--- src/rtl/mmu_gen2_if.sv ---
// mmu_gen2_if: data-side request bus between a CPU core (master) and the
// MMU (slave).
//   dm_req     request, held by the master while dm_stall is high
//   dm_we      1 = store, 0 = load
//   dm_addr    byte address
//   dm_di      right-aligned store data
//   dm_size    0 = byte, 1 = half, 2 = word, 3 = illegal
//   dm_signed  sign-extend loads
//   dm_do      aligned/extended load data
//   dm_valid   access complete (one-cycle pulse)
//   dm_stall   request not being taken / access in progress
//   dm_fault   access aborted (pulses together with dm_valid)
interface mmu_gen2_if;
  logic        dm_req;
  logic        dm_we;
  logic [31:0] dm_addr;
  logic [31:0] dm_di;
  logic [1:0]  dm_size;
  logic        dm_signed;
  logic [31:0] dm_do;
  logic        dm_valid;
  logic        dm_stall;
  logic        dm_fault;

  modport master (
    output dm_req, dm_we, dm_addr, dm_di, dm_size, dm_signed,
    input  dm_do, dm_valid, dm_stall, dm_fault
  );

  modport slave (
    input  dm_req, dm_we, dm_addr, dm_di, dm_size, dm_signed,
    output dm_do, dm_valid, dm_stall, dm_fault
  );
endinterface

--- src/rtl/mmu_gen2.sv ---
// mmu_gen2: memory management unit joining an instruction fetch port, a data
// port (RAM or memory-mapped I/O) and an instruction-cache fence that copies
// the data RAM into the fetch RAM.
//   clk, resetb        clock, synchronous active-low reset
//   im_addr / im_do    fetch byte address / fetched word (ram0 read data)
//   dm                 data request bus (mmu_gen2_if slave side)
//   ram0_*             fetch/fill RAM port (word address, we, write/read data)
//   ram1_*             data RAM port (word address, byte enables, write/read data)
//   io_*               I/O request strobe, write, offset, write data, read data, ready
//   fence_i / fence_i_done  copy request / copy complete
module mmu_gen2 #(
  parameter int unsigned RAM_AW     = 14,
  parameter logic [31:0] IO_BASE    = 32'h8000_0000,
  parameter int unsigned IO_AW      = 8,
  parameter int unsigned IO_TIMEOUT = 15
) (
  input  logic              clk,
  input  logic              resetb,
  input  logic [31:0]       im_addr,
  output logic [31:0]       im_do,
  mmu_gen2_if.slave         dm,
  output logic [RAM_AW-1:0] ram0_addr,
  output logic              ram0_we,
  output logic [31:0]       ram0_di,
  input  logic [31:0]       ram0_do,
  output logic [RAM_AW-1:0] ram1_addr,
  output logic [3:0]        ram1_be,
  output logic [31:0]       ram1_di,
  input  logic [31:0]       ram1_do,
  output logic              io_en,
  output logic              io_we,
  output logic [IO_AW-1:0]  io_addr,
  output logic [31:0]       io_wdata,
  input  logic [31:0]       io_rdata,
  input  logic              io_ready,
  input  logic              fence_i,
  output logic              fence_i_done
);
  localparam int unsigned     TW        = $clog2(IO_TIMEOUT + 1);
  localparam logic [TW-1:0]   TMO_LAST  = TW'(IO_TIMEOUT - 1);
  localparam logic [33:0]     RAM_BYTES = 34'd1 << (RAM_AW + 2);
  localparam logic [32:0]     IO_BYTES  = 33'd1 << IO_AW;
  localparam logic [RAM_AW:0] PTR_LAST  = {1'b1, {RAM_AW{1'b0}}};

  typedef enum logic [2:0] {IDLE, RAM_RD, IO_WAIT, FENCE, DONE} state_t;
  state_t state, state_nx;

  logic [RAM_AW:0]    ptr;
  logic [TW-1:0]      tmo_cnt;
  logic               valid_q, fault_q;
  logic [31:0]        do_q;
  logic [1:0]         lane_q, size_q;
  logic               signed_q;
  logic               io_en_q, io_we_q;
  logic [IO_AW-1:0]   io_addr_q;
  logic [31:0]        io_wdata_q;

  logic [32:0] io_off;
  logic        hit_ram, hit_io, misalign, bad;
  logic        accept_state, take_fence, accept;
  logic [3:0]  be;
  logic [31:0] wdata;
  logic        unused_im;

  assign im_do     = ram0_do;
  assign unused_im = ^{im_addr[31:RAM_AW+2], im_addr[1:0]};

  function automatic logic [31:0] load_ext(input logic [31:0] w, input logic [1:0] lane,
                                           input logic [1:0] size, input logic sgn);
    logic [31:0] s;
    s = w >> {lane, 3'b000};
    case (size)
      2'd0:    load_ext = {{24{sgn & s[7]}}, s[7:0]};
      2'd1:    load_ext = {{16{sgn & s[15]}}, s[15:0]};
      default: load_ext = w;
    endcase
  endfunction

  // Request decode. An address below IO_BASE borrows into io_off[32], which
  // makes the window compare fail without a separate lower-bound test.
  always_comb begin
    io_off  = {1'b0, dm.dm_addr} - {1'b0, IO_BASE};
    hit_ram = {2'b00, dm.dm_addr} < RAM_BYTES;
    hit_io  = io_off < IO_BYTES;
    case (dm.dm_size)
      2'd0:    misalign = 1'b0;
      2'd1:    misalign = dm.dm_addr[0];
      2'd2:    misalign = dm.dm_addr[1:0] != 2'b00;
      default: misalign = 1'b1;
    endcase
    bad = misalign | ~(hit_ram | hit_io);
    case (dm.dm_size)
      2'd0:    be = 4'b0001 << dm.dm_addr[1:0];
      2'd1:    be = 4'b0011 << dm.dm_addr[1:0];
      default: be = 4'b1111;
    endcase
    case (dm.dm_size)
      2'd0:    wdata = {4{dm.dm_di[7:0]}};
      2'd1:    wdata = {2{dm.dm_di[15:0]}};
      default: wdata = dm.dm_di;
    endcase
    // RAM_RD only presents load data, so it can take the next request too.
    accept_state = (state == IDLE) || (state == RAM_RD);
    take_fence   = accept_state && fence_i;
    accept       = accept_state && dm.dm_req && !fence_i;
  end

  always_ff @(posedge clk) begin
    if (!resetb) state <= IDLE;
    else         state <= state_nx;
  end

  always_comb begin
    state_nx = state;
    unique case (state)
      IDLE, RAM_RD: begin
        if (take_fence)                          state_nx = FENCE;
        else if (accept && !bad && hit_io)       state_nx = IO_WAIT;
        else if (accept && !bad && !dm.dm_we)    state_nx = RAM_RD;
        else                                     state_nx = IDLE;
      end
      IO_WAIT: if (io_ready || tmo_cnt == TMO_LAST) state_nx = IDLE;
      FENCE:   if (ptr == PTR_LAST)                 state_nx = DONE;
      DONE:    if (!fence_i)                        state_nx = IDLE;
      default: state_nx = IDLE;
    endcase
  end

  always_ff @(posedge clk) begin
    if (!resetb) begin
      ptr        <= '0;
      tmo_cnt    <= '0;
      valid_q    <= 1'b0;
      fault_q    <= 1'b0;
      do_q       <= '0;
      lane_q     <= '0;
      size_q     <= '0;
      signed_q   <= 1'b0;
      io_en_q    <= 1'b0;
      io_we_q    <= 1'b0;
      io_addr_q  <= '0;
      io_wdata_q <= '0;
    end else begin
      valid_q <= 1'b0;
      fault_q <= 1'b0;
      do_q    <= '0;
      ptr     <= (state == FENCE) ? ptr + 1'b1 : '0;
      tmo_cnt <= (state == IO_WAIT) ? tmo_cnt + 1'b1 : '0;
      if (accept) begin
        lane_q   <= dm.dm_addr[1:0];
        size_q   <= dm.dm_size;
        signed_q <= dm.dm_signed;
        if (bad) begin
          valid_q <= 1'b1;
          fault_q <= 1'b1;
        end else if (hit_io) begin
          io_en_q    <= 1'b1;
          io_we_q    <= dm.dm_we;
          io_addr_q  <= io_off[IO_AW-1:0];
          io_wdata_q <= wdata;
        end else if (dm.dm_we) begin
          valid_q <= 1'b1;
        end
      end
      if (state == IO_WAIT) begin
        if (io_ready) begin
          valid_q <= 1'b1;
          do_q    <= io_we_q ? '0 : load_ext(io_rdata, lane_q, size_q, signed_q);
          io_en_q <= 1'b0;
        end else if (tmo_cnt == TMO_LAST) begin
          valid_q <= 1'b1;
          fault_q <= 1'b1;
          io_en_q <= 1'b0;
        end
      end
    end
  end

  always_comb begin
    ram0_addr    = im_addr[RAM_AW+1:2];
    ram0_we      = 1'b0;
    ram0_di      = ram1_do;
    ram1_addr    = dm.dm_addr[RAM_AW+1:2];
    ram1_be      = '0;
    ram1_di      = wdata;
    dm.dm_valid  = valid_q;
    dm.dm_fault  = fault_q;
    dm.dm_do     = do_q;
    dm.dm_stall  = 1'b0;
    fence_i_done = 1'b0;
    io_en        = io_en_q;
    io_we        = io_we_q;
    io_addr      = io_addr_q;
    io_wdata     = io_wdata_q;
    unique case (state)
      IDLE, RAM_RD: begin
        if (state == RAM_RD) begin
          dm.dm_valid = 1'b1;
          dm.dm_do    = load_ext(ram1_do, lane_q, size_q, signed_q);
        end
        dm.dm_stall = fence_i;
        if (accept && !bad && !hit_io && dm.dm_we) ram1_be = be;
      end
      IO_WAIT: dm.dm_stall = 1'b1;
      // ram1 read data lags its address by a cycle, so word p-1 is written
      // while word p is being read.
      FENCE: begin
        dm.dm_stall = 1'b1;
        ram1_addr   = ptr[RAM_AW-1:0];
        ram0_addr   = RAM_AW'(ptr - 1'b1);
        ram0_we     = ptr != '0;
      end
      DONE: begin
        dm.dm_stall  = 1'b1;
        fence_i_done = 1'b1;
      end
      default: ;
    endcase
    // Reset is synchronous, so block every strobe while it is held.
    if (!resetb) begin
      ram0_we      = 1'b0;
      ram1_be      = '0;
      dm.dm_valid  = 1'b0;
      dm.dm_fault  = 1'b0;
      dm.dm_do     = '0;
      dm.dm_stall  = 1'b0;
      fence_i_done = 1'b0;
      io_en        = 1'b0;
      io_we        = 1'b0;
    end
  end
endmodule

--- src/flat_wrapper.sv ---
// flat-port wrapper written by rule: the top's interface ports become plain ports
module mmu_gen2_flat 
#(
  parameter int unsigned RAM_AW     = 14,
  parameter logic [31:0] IO_BASE    = 32'h8000_0000,
  parameter int unsigned IO_AW      = 8,
  parameter int unsigned IO_TIMEOUT = 15
)
  (clk, resetb, im_addr, im_do, ram0_addr, ram0_we, ram0_di, ram0_do, ram1_addr, ram1_be, ram1_di, ram1_do, io_en, io_we, io_addr, io_wdata, io_rdata, io_ready, fence_i, fence_i_done, dm_dm_req, dm_dm_we, dm_dm_addr, dm_dm_di, dm_dm_size, dm_dm_signed, dm_dm_do, dm_dm_valid, dm_dm_stall, dm_dm_fault);
  mmu_gen2_if dm_i ();
  input  logic clk;
  input  logic resetb;
  input  logic [31:0] im_addr;
  output logic [31:0] im_do;
  output logic [RAM_AW-1:0] ram0_addr;
  output logic ram0_we;
  output logic [31:0] ram0_di;
  input  logic [31:0] ram0_do;
  output logic [RAM_AW-1:0] ram1_addr;
  output logic [3:0] ram1_be;
  output logic [31:0] ram1_di;
  input  logic [31:0] ram1_do;
  output logic io_en;
  output logic io_we;
  output logic [IO_AW-1:0] io_addr;
  output logic [31:0] io_wdata;
  input  logic [31:0] io_rdata;
  input  logic io_ready;
  input  logic fence_i;
  output logic fence_i_done;
  input wire logic [$bits(dm_i.dm_req)-1:0] dm_dm_req;
  input wire logic [$bits(dm_i.dm_we)-1:0] dm_dm_we;
  input wire logic [$bits(dm_i.dm_addr)-1:0] dm_dm_addr;
  input wire logic [$bits(dm_i.dm_di)-1:0] dm_dm_di;
  input wire logic [$bits(dm_i.dm_size)-1:0] dm_dm_size;
  input wire logic [$bits(dm_i.dm_signed)-1:0] dm_dm_signed;
  output wire logic [$bits(dm_i.dm_do)-1:0] dm_dm_do;
  output wire logic [$bits(dm_i.dm_valid)-1:0] dm_dm_valid;
  output wire logic [$bits(dm_i.dm_stall)-1:0] dm_dm_stall;
  output wire logic [$bits(dm_i.dm_fault)-1:0] dm_dm_fault;
  assign dm_i.dm_req = dm_dm_req;
  assign dm_i.dm_we = dm_dm_we;
  assign dm_i.dm_addr = dm_dm_addr;
  assign dm_i.dm_di = dm_dm_di;
  assign dm_i.dm_size = dm_dm_size;
  assign dm_i.dm_signed = dm_dm_signed;
  assign dm_dm_do = dm_i.dm_do;
  assign dm_dm_valid = dm_i.dm_valid;
  assign dm_dm_stall = dm_i.dm_stall;
  assign dm_dm_fault = dm_i.dm_fault;
  mmu_gen2 #(.RAM_AW(RAM_AW), .IO_BASE(IO_BASE), .IO_AW(IO_AW), .IO_TIMEOUT(IO_TIMEOUT)) u_core (.clk(clk), .resetb(resetb), .im_addr(im_addr), .im_do(im_do), .dm(dm_i), .ram0_addr(ram0_addr), .ram0_we(ram0_we), .ram0_di(ram0_di), .ram0_do(ram0_do), .ram1_addr(ram1_addr), .ram1_be(ram1_be), .ram1_di(ram1_di), .ram1_do(ram1_do), .io_en(io_en), .io_we(io_we), .io_addr(io_addr), .io_wdata(io_wdata), .io_rdata(io_rdata), .io_ready(io_ready), .fence_i(fence_i), .fence_i_done(fence_i_done));
endmodule
--- config.mk ---
export PLATFORM = ihp-sg13g2
export DESIGN_NAME = mmu_gen2_flat
export DESIGN_NICKNAME = d
export VERILOG_FILES = /design/src/rtl/mmu_gen2_if.sv /design/src/rtl/mmu_gen2.sv /design/src/flat_wrapper.sv
export SDC_FILE = /design/constraint.sdc
export NUM_CORES = 1
export LEC_CHECK = 0
export ABC_AREA = 1
export ABC_CLOCK_PERIOD_IN_PS = 2000
export BUFFER_PORTS_ARGS = -buffer_cell sg13g2_buf_4
export CORE_ASPECT_RATIO = 0.9
export CORE_MARGIN = 17
export CORE_UTILIZATION = 42
export CTS_CLUSTER_SIZE = 8
export DETAILED_ROUTE_END_ITERATION = 12
export GPL_ROUTABILITY_DRIVEN = 0
export HOLD_SLACK_MARGIN = 0.03
export PLACE_DENSITY = 0.84
export RECOVER_POWER = 25
export SYNTH_ARGS = -nofsm -noshare
export SYNTH_HDL_FRONTEND = slang
export SYNTH_SLANG_ARGS = --single-unit
--- constraint.sdc ---
create_clock -name clk -period 2 [get_ports clk]
set_clock_uncertainty 0.1 [all_clocks]
set_input_delay 0 -clock clk [delete_from_list [all_inputs] [get_ports clk]]
set_output_delay 0 -clock clk [all_outputs]
set_load 0.01 [all_outputs]
--- ihp-sg13g2_excerpts/config.mk ---
# Some lines of ihp-sg13g2/config.mk
# A value set with ?= is a default, which the design's own settings replace.
export DONT_USE_CELLS += \
sg13g2_lgcp_1 \
sg13g2_sighold \
sg13g2_slgcp_1 \
sg13g2_dfrbp_2
export IO_PLACER_V ?= Metal2
export IO_PLACER_H ?= Metal3
export MIN_ROUTING_LAYER    ?= Metal2
export MAX_ROUTING_LAYER    ?= Metal5
--- ihp-sg13g2_excerpts/tech.lef ---
# Some lines of ihp-sg13g2/lef/sg13g2_tech.lef
LAYER Metal1
  TYPE ROUTING ;
  DIRECTION HORIZONTAL ;
  PITCH 0.42 ;
  WIDTH 0.16 ;
END Metal1
LAYER Metal2
  TYPE ROUTING ;
  DIRECTION VERTICAL ;
  PITCH 0.48 ;
  WIDTH 0.20 ;
END Metal2
LAYER Metal3
  TYPE ROUTING ;
  DIRECTION HORIZONTAL ;
  PITCH 0.42 ;
  WIDTH 0.20 ;
END Metal3
LAYER Metal4
  TYPE ROUTING ;
  DIRECTION VERTICAL ;
  PITCH 0.48 ;
  WIDTH 0.20 ;
END Metal4
LAYER Metal5
  TYPE ROUTING ;
  DIRECTION HORIZONTAL ;
  PITCH 0.42 ;
  WIDTH 0.20 ;
END Metal5
# Some lines of ihp-sg13g2/lef/sg13g2_stdcell.lef
SITE CoreSite
  CLASS CORE ;
  SIZE 0.48 BY 3.78 ;
END CoreSite
--- ihp-sg13g2_excerpts/setRC.tcl ---
# Some lines of ihp-sg13g2/setRC.tcl
# Resistance in kohm and capacitance in pF, per um of wire. Final timing uses extracted values instead.
set_layer_rc -layer Metal2 -resistance 2.53519E-03 -capacitance 1.69121E-04
set_layer_rc -layer Metal3 -resistance 1.54329E-03 -capacitance 1.82832E-04
set_layer_rc -layer Metal4 -resistance 6.31424E-04 -capacitance 1.66454E-04
set_layer_rc -layer Metal5 -resistance 6.84051E-04 -capacitance 8.57431E-05
set_wire_rc -signal -resistance 2.07259E-03 -capacitance 1.73072E-04
set_wire_rc -clock -resistance 2.48603E-03 -capacitance 1.44812E-04
--- ihp-sg13g2_excerpts/cells.lib ---
/* Parts of the Liberty data used for synthesis and timing (excerpt, values as in the source). It
   holds, for a selection of cell families, the type with the most total area after synthesis of run
   1. Some cells of the worst setup path after synthesis of run 1 are included. Delay tables are
   given for some arcs of that path, cut to the rows and columns near its slews and loads. Further
   tables are examples, with their first few index points only. Everything else is left out. */
/* ihp-sg13g2/lib/sg13g2_stdcell_typ_1p20V_25C.lib */
library (sg13g2_stdcell_typ_1p20V_25C) {
  delay_model : table_lookup;
  capacitive_load_unit (1,pf);
  leakage_power_unit : "1pW";
  time_unit : "1ns";
  voltage_unit : "1V";
  nom_temperature : 25;
  nom_voltage : 1.2;
  operating_conditions (sg13g2_stdcell_typ_1p20V_25C) {
    process : 1;
    temperature : 25;
    voltage : 1.2;
  }
  power_lut_template (POWER_7x7ds1) {
    variable_1 : input_transition_time;
    variable_2 : total_output_net_capacitance;
  }
  lu_table_template (TIMING_DELAY_7x7ds1) {
    variable_1 : input_net_transition;
    variable_2 : total_output_net_capacitance;
  }
  power_lut_template (passive_POWER_7x1ds1) {
    variable_1 : input_transition_time;
  }
  cell (sg13g2_a21oi_1) {
    area : 9.072;
    cell_leakage_power : 114.477;
    pin (Y) {
      direction : "output";
      function : "!((A1*A2)+B1)";
      max_capacitance : 0.3;
      internal_power () {
        related_pin : "B1";
        rise_power (POWER_7x7ds1) {
          index_1 ("0.0186, 0.0966");
          index_2 ("0.001, 0.0234");
          values ( \
            "0.00220478, 0.00264468", \
            "0.00214634, 0.00240001" \
          );
        }
      }
    }
    pin (A1) {
      direction : "input";
      capacitance : 0.00301392;
    }
    pin (A2) {
      direction : "input";
      capacitance : 0.00304949;
    }
    pin (B1) {
      direction : "input";
      capacitance : 0.00287829;
    }
  }
  cell (sg13g2_buf_1) {
    area : 7.2576;
    cell_leakage_power : 110.317;
    pin (X) {
      direction : "output";
      function : "A";
      max_capacitance : 0.3;
    }
    pin (A) {
      direction : "input";
      capacitance : 0.00226339;
    }
  }
  cell (sg13g2_dfrbpq_1) {
    area : 48.9888;
    cell_leakage_power : 510.516;
    pin (Q) {
      direction : "output";
      function : "IQ";
      max_capacitance : 0.3;
      timing () {
        related_pin : "CLK";
        timing_sense : non_unate;
        timing_type : rising_edge;
        cell_fall (TIMING_DELAY_7x7ds1) {
          index_1 ("0.0186, 0.0966, 0.174");
          index_2 ("0.001, 0.0234");
          values ( \
            "0.154285, 0.209118", \
            "0.191894, 0.246853", \
            "0.217177, 0.272107" \
          );
        }
      }
    }
    pin (CLK) {
      direction : "input";
      capacitance : 0.00276968;
      internal_power () {
        rise_power (passive_POWER_7x1ds1) {
          index_1 ("0.0186, 0.0966, 0.174");
          values ( \
            "0.0110468, 0.0106605, 0.0106869" \
          );
        }
      }
    }
    pin (D) {
      direction : "input";
      capacitance : 0.00141962;
    }
    pin (RESET_B) {
      direction : "input";
      capacitance : 0.00508666;
    }
    ff (IQ,IQN) {
      clear : "RESET_B'";
      clocked_on : "CLK";
      next_state : "D";
    }
  }
  cell (sg13g2_nand2_1) {
    area : 7.2576;
    cell_leakage_power : 81.2456;
    pin (Y) {
      direction : "output";
      function : "!(A*B)";
      max_capacitance : 0.3;
    }
    pin (A) {
      direction : "input";
      capacitance : 0.00288593;
    }
    pin (B) {
      direction : "input";
      capacitance : 0.00297812;
    }
  }
  cell (sg13g2_nand3_1) {
    area : 9.072;
    pin (Y) {
      direction : "output";
      function : "!(A*B*C)";
      max_capacitance : 0.3;
      timing () {
        related_pin : "A";
        timing_sense : negative_unate;
        timing_type : combinational;
        cell_fall (TIMING_DELAY_7x7ds1) {
          index_1 ("0.0186, 0.0966");
          index_2 ("0.001, 0.0234");
          values ( \
            "0.0439296, 0.180243", \
            "0.0694206, 0.217081" \
          );
        }
      }
    }
    pin (A) {
      direction : "input";
      capacitance : 0.00287977;
    }
    pin (B) {
      direction : "input";
      capacitance : 0.00300949;
    }
    pin (C) {
      direction : "input";
      capacitance : 0.00297917;
    }
  }
  cell (sg13g2_nor2_2) {
    area : 10.8864;
    pin (Y) {
      direction : "output";
      function : "!(A+B)";
      max_capacitance : 0.3;
      timing () {
        related_pin : "B";
        timing_sense : negative_unate;
        timing_type : combinational;
        cell_rise (TIMING_DELAY_7x7ds1) {
          index_1 ("0.0186, 0.0966, 0.174");
          index_2 ("0.001, 0.0234");
          values ( \
            "0.0310609, 0.0993172", \
            "0.0515849, 0.133242", \
            "0.062146, 0.161613" \
          );
        }
        cell_fall (TIMING_DELAY_7x7ds1) {
          index_1 ("0.0186, 0.0966");
          index_2 ("0.001, 0.0234");
          values ( \
            "0.0197571, 0.0476104", \
            "0.0386333, 0.0870498" \
          );
        }
      }
    }
    pin (A) {
      direction : "input";
      capacitance : 0.00580332;
    }
    pin (B) {
      direction : "input";
      capacitance : 0.00560432;
    }
  }
  cell (sg13g2_o21ai_1) {
    area : 9.072;
    cell_leakage_power : 126.64;
    pin (Y) {
      direction : "output";
      function : "!((A1+A2)*B1)";
      max_capacitance : 0.3;
    }
    pin (A1) {
      direction : "input";
      capacitance : 0.00337155;
    }
    pin (A2) {
      direction : "input";
      capacitance : 0.0033406;
    }
    pin (B1) {
      direction : "input";
      capacitance : 0.00320963;
    }
  }
}
# The excerpt's cells in the synthesized netlist of run 1
# synth_cell_usage
lib_cell	n	area_um2
dfrbpq_1	103	5045.8
a21oi_1	149	1351.7
o21ai_1	131	1188.4
buf_1	122	885.4
nand2_1	113	820.1
nand3_1	35	317.5
nor2_2	7	76.2
other types (21)	338	2691.2
all cells	998	12376.5

# Worst setup path after synthesis of run 1, arc by arc
# No wires, ideal clock.
# synth_path_start
path_type	reg2reg
launch_clk_at_ns	0.0000
# synth_path_arcs
lib_cell	arc	edge_in_out	in_slew_ns	fanout	load_pF	cell_delay_ns	out_arrival_ns
dfrbpq_1	CLK to Q	rise to fall	0.0000	5	0.0205	0.1931	0.1931
nor2_2	A to Y	fall to rise	0.0705	4	0.0133	0.0942	0.2873
nand3_1	A to Y	rise to fall	0.0780	3	0.0128	0.1393	0.4267
nor2_2	B to Y	fall to rise	0.1330	3	0.0137	0.1076	0.5343
nand2_2	A to Y	rise to fall	0.0915	2	0.0083	0.0664	0.6007
nor2_2	B to Y	fall to rise	0.0497	3	0.0117	0.0743	0.6750
nand2_2	A to Y	rise to fall	0.0702	4	0.0140	0.0741	0.7491
nor2b_2	A to Y	fall to rise	0.0614	4	0.0140	0.0828	0.8319
nand3_1	A to Y	rise to fall	0.0812	3	0.0113	0.1311	0.9630
nor2_2	B to Y	fall to rise	0.1224	1	0.0058	0.0737	1.0367
nor2_2	B to Y	rise to fall	0.0599	2	0.0083	0.0424	1.0791
nor2b_2	A to Y	fall to rise	0.0326	2	0.0057	0.0487	1.1278
nor2b_2	B_N to Y	rise to rise	0.0440	1	0.0014	0.0922	1.2200
# synth_path_end
arrival_ns	1.2200
required_ns	1.7802
slack_ns	0.5602

==> impl_metrics.tcl, run 1 <==
set metrics [dict create \
    gr-usage-metal4_pct 2.131 \
    ant_nets 0 \
    maxCapViolations 0 \
    hp-start "ram1_do[2]" \
    antenna_cells 0 \
    die_height_um 196.9 \
    port_buffers 325 \
    worstMarginPinSlew_ns 0.3975 \
    power_density_nw_per_um2 284.0 \
    fmax_mhz 522.9 \
    syn_avg_cell_area_um2 12.40 \
    hold_violations 0 \
    post-route-period-util_pct 95.62 \
    dpl.hpwl_um 32490 \
    place_ws_ns 0.2563 \
    taps 0 \
    routed-via-count 8938 \
    area_growth_pct 63.13 \
    grt-ovfl-total 0 \
    end_kind "flip-flop" \
    first_iter_violations 851 \
    routed_wl_um 45430 \
    cts_tree "built" \
    synth_top_area_share_pct 40.77 \
    seq_area_frac_synth_pct 40.77 \
    hp-class "primary input to primary output" \
    r2r_cells 10 \
    netlist_top_cells_area "dfrbpq_1 (41%), a21oi_1 (11%), o21ai_1 (9.6%)" \
    die_area_um2 42320 \
    ys_seq_elements 103 \
    final_common_cell "buf_4" \
    synth_top_flop_cell "dfrbpq_1" \
    cts_sinks 103 \
    gr-usage-metal2_pct 35.39 \
    layout-drive-gt1-share_pct 21.89 \
    drt_pass1_iterations 5 \
    route.detailed.drc 0 \
    cp.required_ns 2.08 \
    synth_cells 998 \
    reg2reg_to "u_core.do_q[8]" \
    drv_fanout 1 \
    grt_busiest_layer "Metal2" \
    slew_headroom_pct 84.15 \
    chipWidth_um 215.0 \
    final_cell_area_um2 20190 \
    fillCellCount 1312 \
    metal3_usage_pct 19.71 \
    io_pins 408 \
    setup_viol 0 \
    layout.nets 1738 \
    root_buffer "buf_8" \
    clk_latency_ns 0.30 \
    yosys_warnings 1 \
    grt_usage_pct 13.87 \
    coreArea_um2 28650 \
    critPathKind "flip-flop to flip-flop" \
    antenna_found_initial 0 \
    outcome "finished, violations left" \
    clkTransAtPathRegs_ns 0.03 \
    grt_pass1_vias 8643 \
    rows 42 \
    grt_start_max_net_pins 17 \
    r2r_start "u_core.lane_q[1]" \
    hold_end "ram0_di[2]" \
    dpl_cell_area_um2 17430 \
    yosysTopAreaCell "dfrbpq_1" \
    finalMaxSlewViolations 0 \
    hold_depth 2 \
    r2r_slack_ns 0.09 \
    arrival_ns 1.99 \
    violations "max-fanout violations" \
    wl_per_cell_um 29.42 \
    period_minus_slack_ns 1.912 \
    critPathMaxFanout 8 \
    cts_buffers 17 \
    vdd_drop_max_uv 12510 \
    power_leakage_uw 0.7204 \
    layout_common_cells "buf_4 (282), a21oi_1 (149), dlygate4sd3_1 (132)" \
    vias_per_cell 5.789 \
    grt_pass1_wl_um 65840 \
    startpoint_type "flip-flop" \
    total_power_uw 5734 \
    fin_ws_ns 0.08768 \
    start_util_pct 43.20 \
    synth_area_um2 12380 \
    ys_types 28 \
    cts_max_level 4 \
    cts.path.max_buffers 2 \
]
[cell usage after synthesis, types with 4 or more instances]
master,n
inv_1,120
dfrbpq_1,103
a21o_1,4
nand4_1,4
nor2_1,94
inv_2,4
o21ai_1,131
a21oi_1,149
buf_1,122
buf_2,8
nand2b_1,5
nor4_1,7
nor3_1,24
nor2_2,7
buf_4,6
nand3_1,35
xnor2_1,4
a22oi_1,35
nand2_2,6
nand2_1,113
[per-layer routing]
metal / part of all wire [%] / wire, µm
Metal2: 50 / 22840
Metal3: 39 / 17810
Metal4: 10 / 4718
Metal5: 0.14 / 63
[what timing repair did]
item	4_1_cts	5_1_grt
setup endpoints to repair	8	27
endpoints found under the hold margin	121	0
pin swaps	0	4
setup buffers	0	10
hold buffers	132	0
gates resized for setup	1	15
[through the flow]
stage          utilization (%)  cells  hold slack, ns  setup TNS (ns)
2_1_floorplan                -   1100        -0.03308               0
3_3_place_gp             60.83   1376        -0.09996               0
3_5_place_dp             60.83   1376        -0.09996               0
4_1_cts                  71.15   1534         0.03295               0
5_1_grt                  70.47   1544         0.04905        -0.02599
6_report                 70.47   1544         0.04184               0
[where the power goes]
group          internal (µW)  switching (µW)
Sequential              2820            13.5
Combinational            529             536
Clock                   1210             625
Total                   4560            1170
[sequential cells by signal (all words and copies together) (netlist names), 2 cells and up]
| register | cells |
|---|---|
| u_core.lane_q | 2 |
| u_core.io_addr | 8 |
| u_core.do_q | 32 |
| u_core.ptr | 15 |
| u_core.tmo_cnt | 4 |
| u_core.state | 3 |
| u_core.size_q | 2 |
| u_core.io_wdata | 32 |
[worst max-delay path by stage]
stage	from	endpoint	slack (ns)	cells past startpoint
floorplan	u_core.ptr[0]	u_core.state[2]	0.56	12
global placement	u_core.lane_q[0]	dm_dm_do[18]	0.38	12
detailed placement	dm_dm_addr[18]	u_core.io_wdata[10]	0.26	11
CTS	u_core.lane_q[1]	u_core.do_q[0]	0.05	10
global route	u_core.lane_q[0]	u_core.do_q[1]	-0.02	10
finish	u_core.lane_q[1]	u_core.do_q[8]	0.09	10
[worst max-delay path, cell delays in order (launching register included)]
cell           delay (ns)
dfrbpq_1             0.25
inv_2                0.12
nor2_2               0.12
buf_1                0.15
buf_2                0.15
buf_2                0.15
a22oi_1              0.09
o21ai_1              0.09
a22oi_1              0.08
a21oi_1              0.10
dlygate4sd3_1        0.39
[cell type report]
type	count	area, µm²	share of cell area (%)
Sequential cell	103	5046	24.99
Tie cell	103	747.5	3.702
Timing Repair Buffer	554	7294	36.12
Multi-Input combinational cell	634	5619	27.83
Inverter	124	687.7	3.406
Clock inverter	9	48.99	0.2426
Clock buffer	17	749.3	3.711
[kinds of logic (layout without fill, tap and decap cells)]
family	after synthesis	count (layout)	synth area share, %
AOI/OAI and AO/OA	319	319	24.00
other	1	103	0.05864
muxes	3	3	0.4398
and+or+nand+nor	307	307	20.19
xor gates and xnor gates	5	5	0.5864
buffers and inverters	260	704	13.96
DFF	103	103	40.77
(Power assumes the default switching activity.)
==> inputs of run 2 (changes only) <==
==> constraint.sdc (replaced) <==
create_clock -name clk -period 2 [get_ports clk]
set_clock_uncertainty 0.1 [all_clocks]
set_input_delay 0.5 -clock clk [delete_from_list [all_inputs] [get_ports clk]]
set_output_delay 0.5 -clock clk [all_outputs]
set_load 0.01 [all_outputs]
==> run 2 against run 1 <==
  * The run ends with max-fanout violations, negative setup slack unresolved
  * Total power down 0.98%
  * Final cell count down 3.2%
  * Non-clock buffer count down 50
  * Combinational power down 5%
  * Die area unchanged
  * Setup slack worse by 0.28 ns
  * Sequential share of layout area up 0.53 points
  * Clock-buffer cell count unchanged
  * Sequential power about the same
  * Wire length down 11%
  * Register-to-register slack better by 0.14 ns
  * Critical path type is now primary input to primary output
  * Highest routed layer unchanged
==> impl_metrics.tcl, run 2 (same netlist as run 1, synthesis figures left out) <==
set metrics [dict create \
    area_growth_pct 60.13 \
    routed-via-count 8418 \
    fin_worst_hold_slack_ns 0.1889 \
    outcome "finished, violations left" \
    grt_start_max_net_pins 17 \
    violations "max-fanout violations, negative setup slack" \
    cts_buffers 17 \
    ant_nets 0 \
    cts_max_level 4 \
    chipWidth_um 215.0 \
    wl_per_cell_um 27.17 \
    layout.nets 1688 \
    dpl.hpwl_um 33340 \
    layout-drive-gt1-share_pct 33.20 \
    rows 42 \
    critPathKind "primary input to primary output" \
    critical_path.cell_chain "buf_4 -> nor2_2 -> nand3_1 -> buf_2 -> nor4_2 -> nand2_1 -> nand2_1 -> nand3_1 -> buf_4 -> a21oi_2 -> buf_8" \
    root_buffer "buf_8" \
    start_util_pct 43.20 \
    first_iter_violations 588 \
    cts_sinks 103 \
    fin_ws_ns -0.1940 \
    grt-ovfl-total 0 \
    grt_pass1_wl_um 57780 \
    power_leakage_uw 0.7225 \
    hp-class "flip-flop to flip-flop" \
    fmax_mhz 455.8 \
    clkTransAtPathRegs_ns 0.03 \
    drt_pass1_iterations 5 \
    antenna_found_initial 0 \
    critPathMaxFanout 4 \
    vias_per_cell 5.635 \
    layout_common_cells "buf_4 (324), o21ai_1 (131), buf_1 (130)" \
    route.detailed.drc 0 \
    p_int_uw 4518 \
    cts_tree "built" \
    routed_wl_um 40590 \
    clkPwrFrac_pct 32.3 \
    period_minus_slack_ns 2.194 \
    p_seq_share_pct 49.9 \
    worstMarginPinSlew_ns 0.2357 \
    p_switching_uw 1158 \
    rsz0062_at_grt "true" \
    cts.path.max_buffers 2 \
    post-route-period-util_pct 109.7 \
    die_height_um 196.9 \
    slowest_delay_ns 0.20 \
    finalSetupTns_ns -3.089 \
    cp.required_ns 1.40 \
    fillCellCount 1426 \
    cp_top_family "simple AND/OR/NAND/NOR gates" \
    clk_latency_ns 0.30 \
    wl_metal4_um 1988 \
    antenna_cells 0 \
    io_pins 408 \
    end_kind "primary output" \
    die_area_um2 42320 \
    maxCapViolations 0 \
    dpl_cell_area_um2 18050 \
    startpoint_type "primary input" \
    port_buffers 325 \
    p_comb_share_pct 17.8 \
    arrival_ns 1.59 \
    hold_violations 0 \
    place_ws_ns -0.2672 \
    metal2_length_um 21090 \
    grt_usage_pct 11.99 \
    drv_fanout 1 \
    cp_slowest_cell "nor4_2" \
    slew_headroom_pct 90.60 \
    final_common_cell "buf_4" \
    final_cell_area_um2 19820 \
    vdd_drop_max_uv 8806 \
    crit_buf_inv 4 \
    taps 0 \
    finalMaxSlewViolations 0 \
    routed-wl-metal3_um 17500 \
    switching_share_pct 20.40 \
    setup_viol 29 \
    coreArea_um2 28650 \
    power_density_nw_per_um2 286.4 \
    holdBufCountCts 0 \
    grt_pass1_vias 8111 \
]
==> run 2: cell types whose count changed in the layout (fill, tap and decap cells not counted), moves of 24 or more <==
cell           previous run  this run
buf_4                   282       324
a21oi_1                 149       119
buf_8                     1        25
dlygate4sd3_1           132         0
a21oi_2                   0        30
==> run 2: per-stage QoR <==
step,total power [µW],util (%),instances
2_1_floorplan,3257,-,1100
3_3_place_gp,3737,62.98,1436
3_5_place_dp,3755,62.98,1436
4_1_cts,5616,67.03,1483
5_1_grt,5853,69.17,1494
6_report,5677,69.17,1494
==> run 2: repair_timing <==
| action | 4_1_cts | 5_1_grt |
|---|---|---|
| endpoints found under the setup margin | 45 | 108 |
| pin swaps | 17 | 35 |
| setup buffers | 23 | 21 |
| gates resized for setup | 51 | 89 |
==> run 2: power by group through the flow <==
stage | clock network [µW] | registers [µW] | logic, µW
finish | 1830 | 2840 | 1010
global route | 1930 | 2840 | 1080
CTS | 1860 | 2830 | 920
detailed placement | 0 | 2860 | 896
global placement | 0 | 2860 | 879
floorplan | 0 | 2850 | 406
==> run 2: final timing paths <==
path	to	cells past startpoint	from	slack, ns
setup / recovery	ram1_be[1]	11	dm_dm_addr[24]	-0.19
hold / removal	u_core.io_wdata[8]	2	u_core.io_wdata[8]	0.19
setup reg to reg	u_core.do_q[21]	15	u_core.lane_q[0]	0.23
hold reg to reg	u_core.io_wdata[8]	2	u_core.io_wdata[8]	0.19
==> run 2: cell type report <==
type                    count  area [µm²]  share of cell area [%]
inverters                 124       745.7                   3.762
flip-flops and latches    103        5059                   25.52
tie cells                 103       747.5                   3.772
repair buffers            504        6557                   33.08
clock inverters             9       48.99                  0.2472
multi-input cells         634        5913                   29.83
clock buffers              17       749.3                   3.781
==> run 2: routing by layer <==
metal   part of all wire, %  global-route usage (%)
Metal5                0.027                       0
Metal4                  4.9                  0.2664
Metal2                   52                   29.68
Metal3                   43                   19.06
==> run 2: worst reg2reg max path, stage delays in order, from the launching register on <==
cell and delay, ns:
dfrbpq_2 0.22, buf_8 0.09, inv_8 0.02, nor2_2 0.07
buf_8 0.09, buf_8 0.07, buf_1 0.13, a22oi_1 0.08
a21oi_1 0.10, inv_1 0.06, nor3_1 0.11, inv_2 0.06
nand2_2 0.08, buf_1 0.17, a21oi_1 0.07, nor2_1 0.11
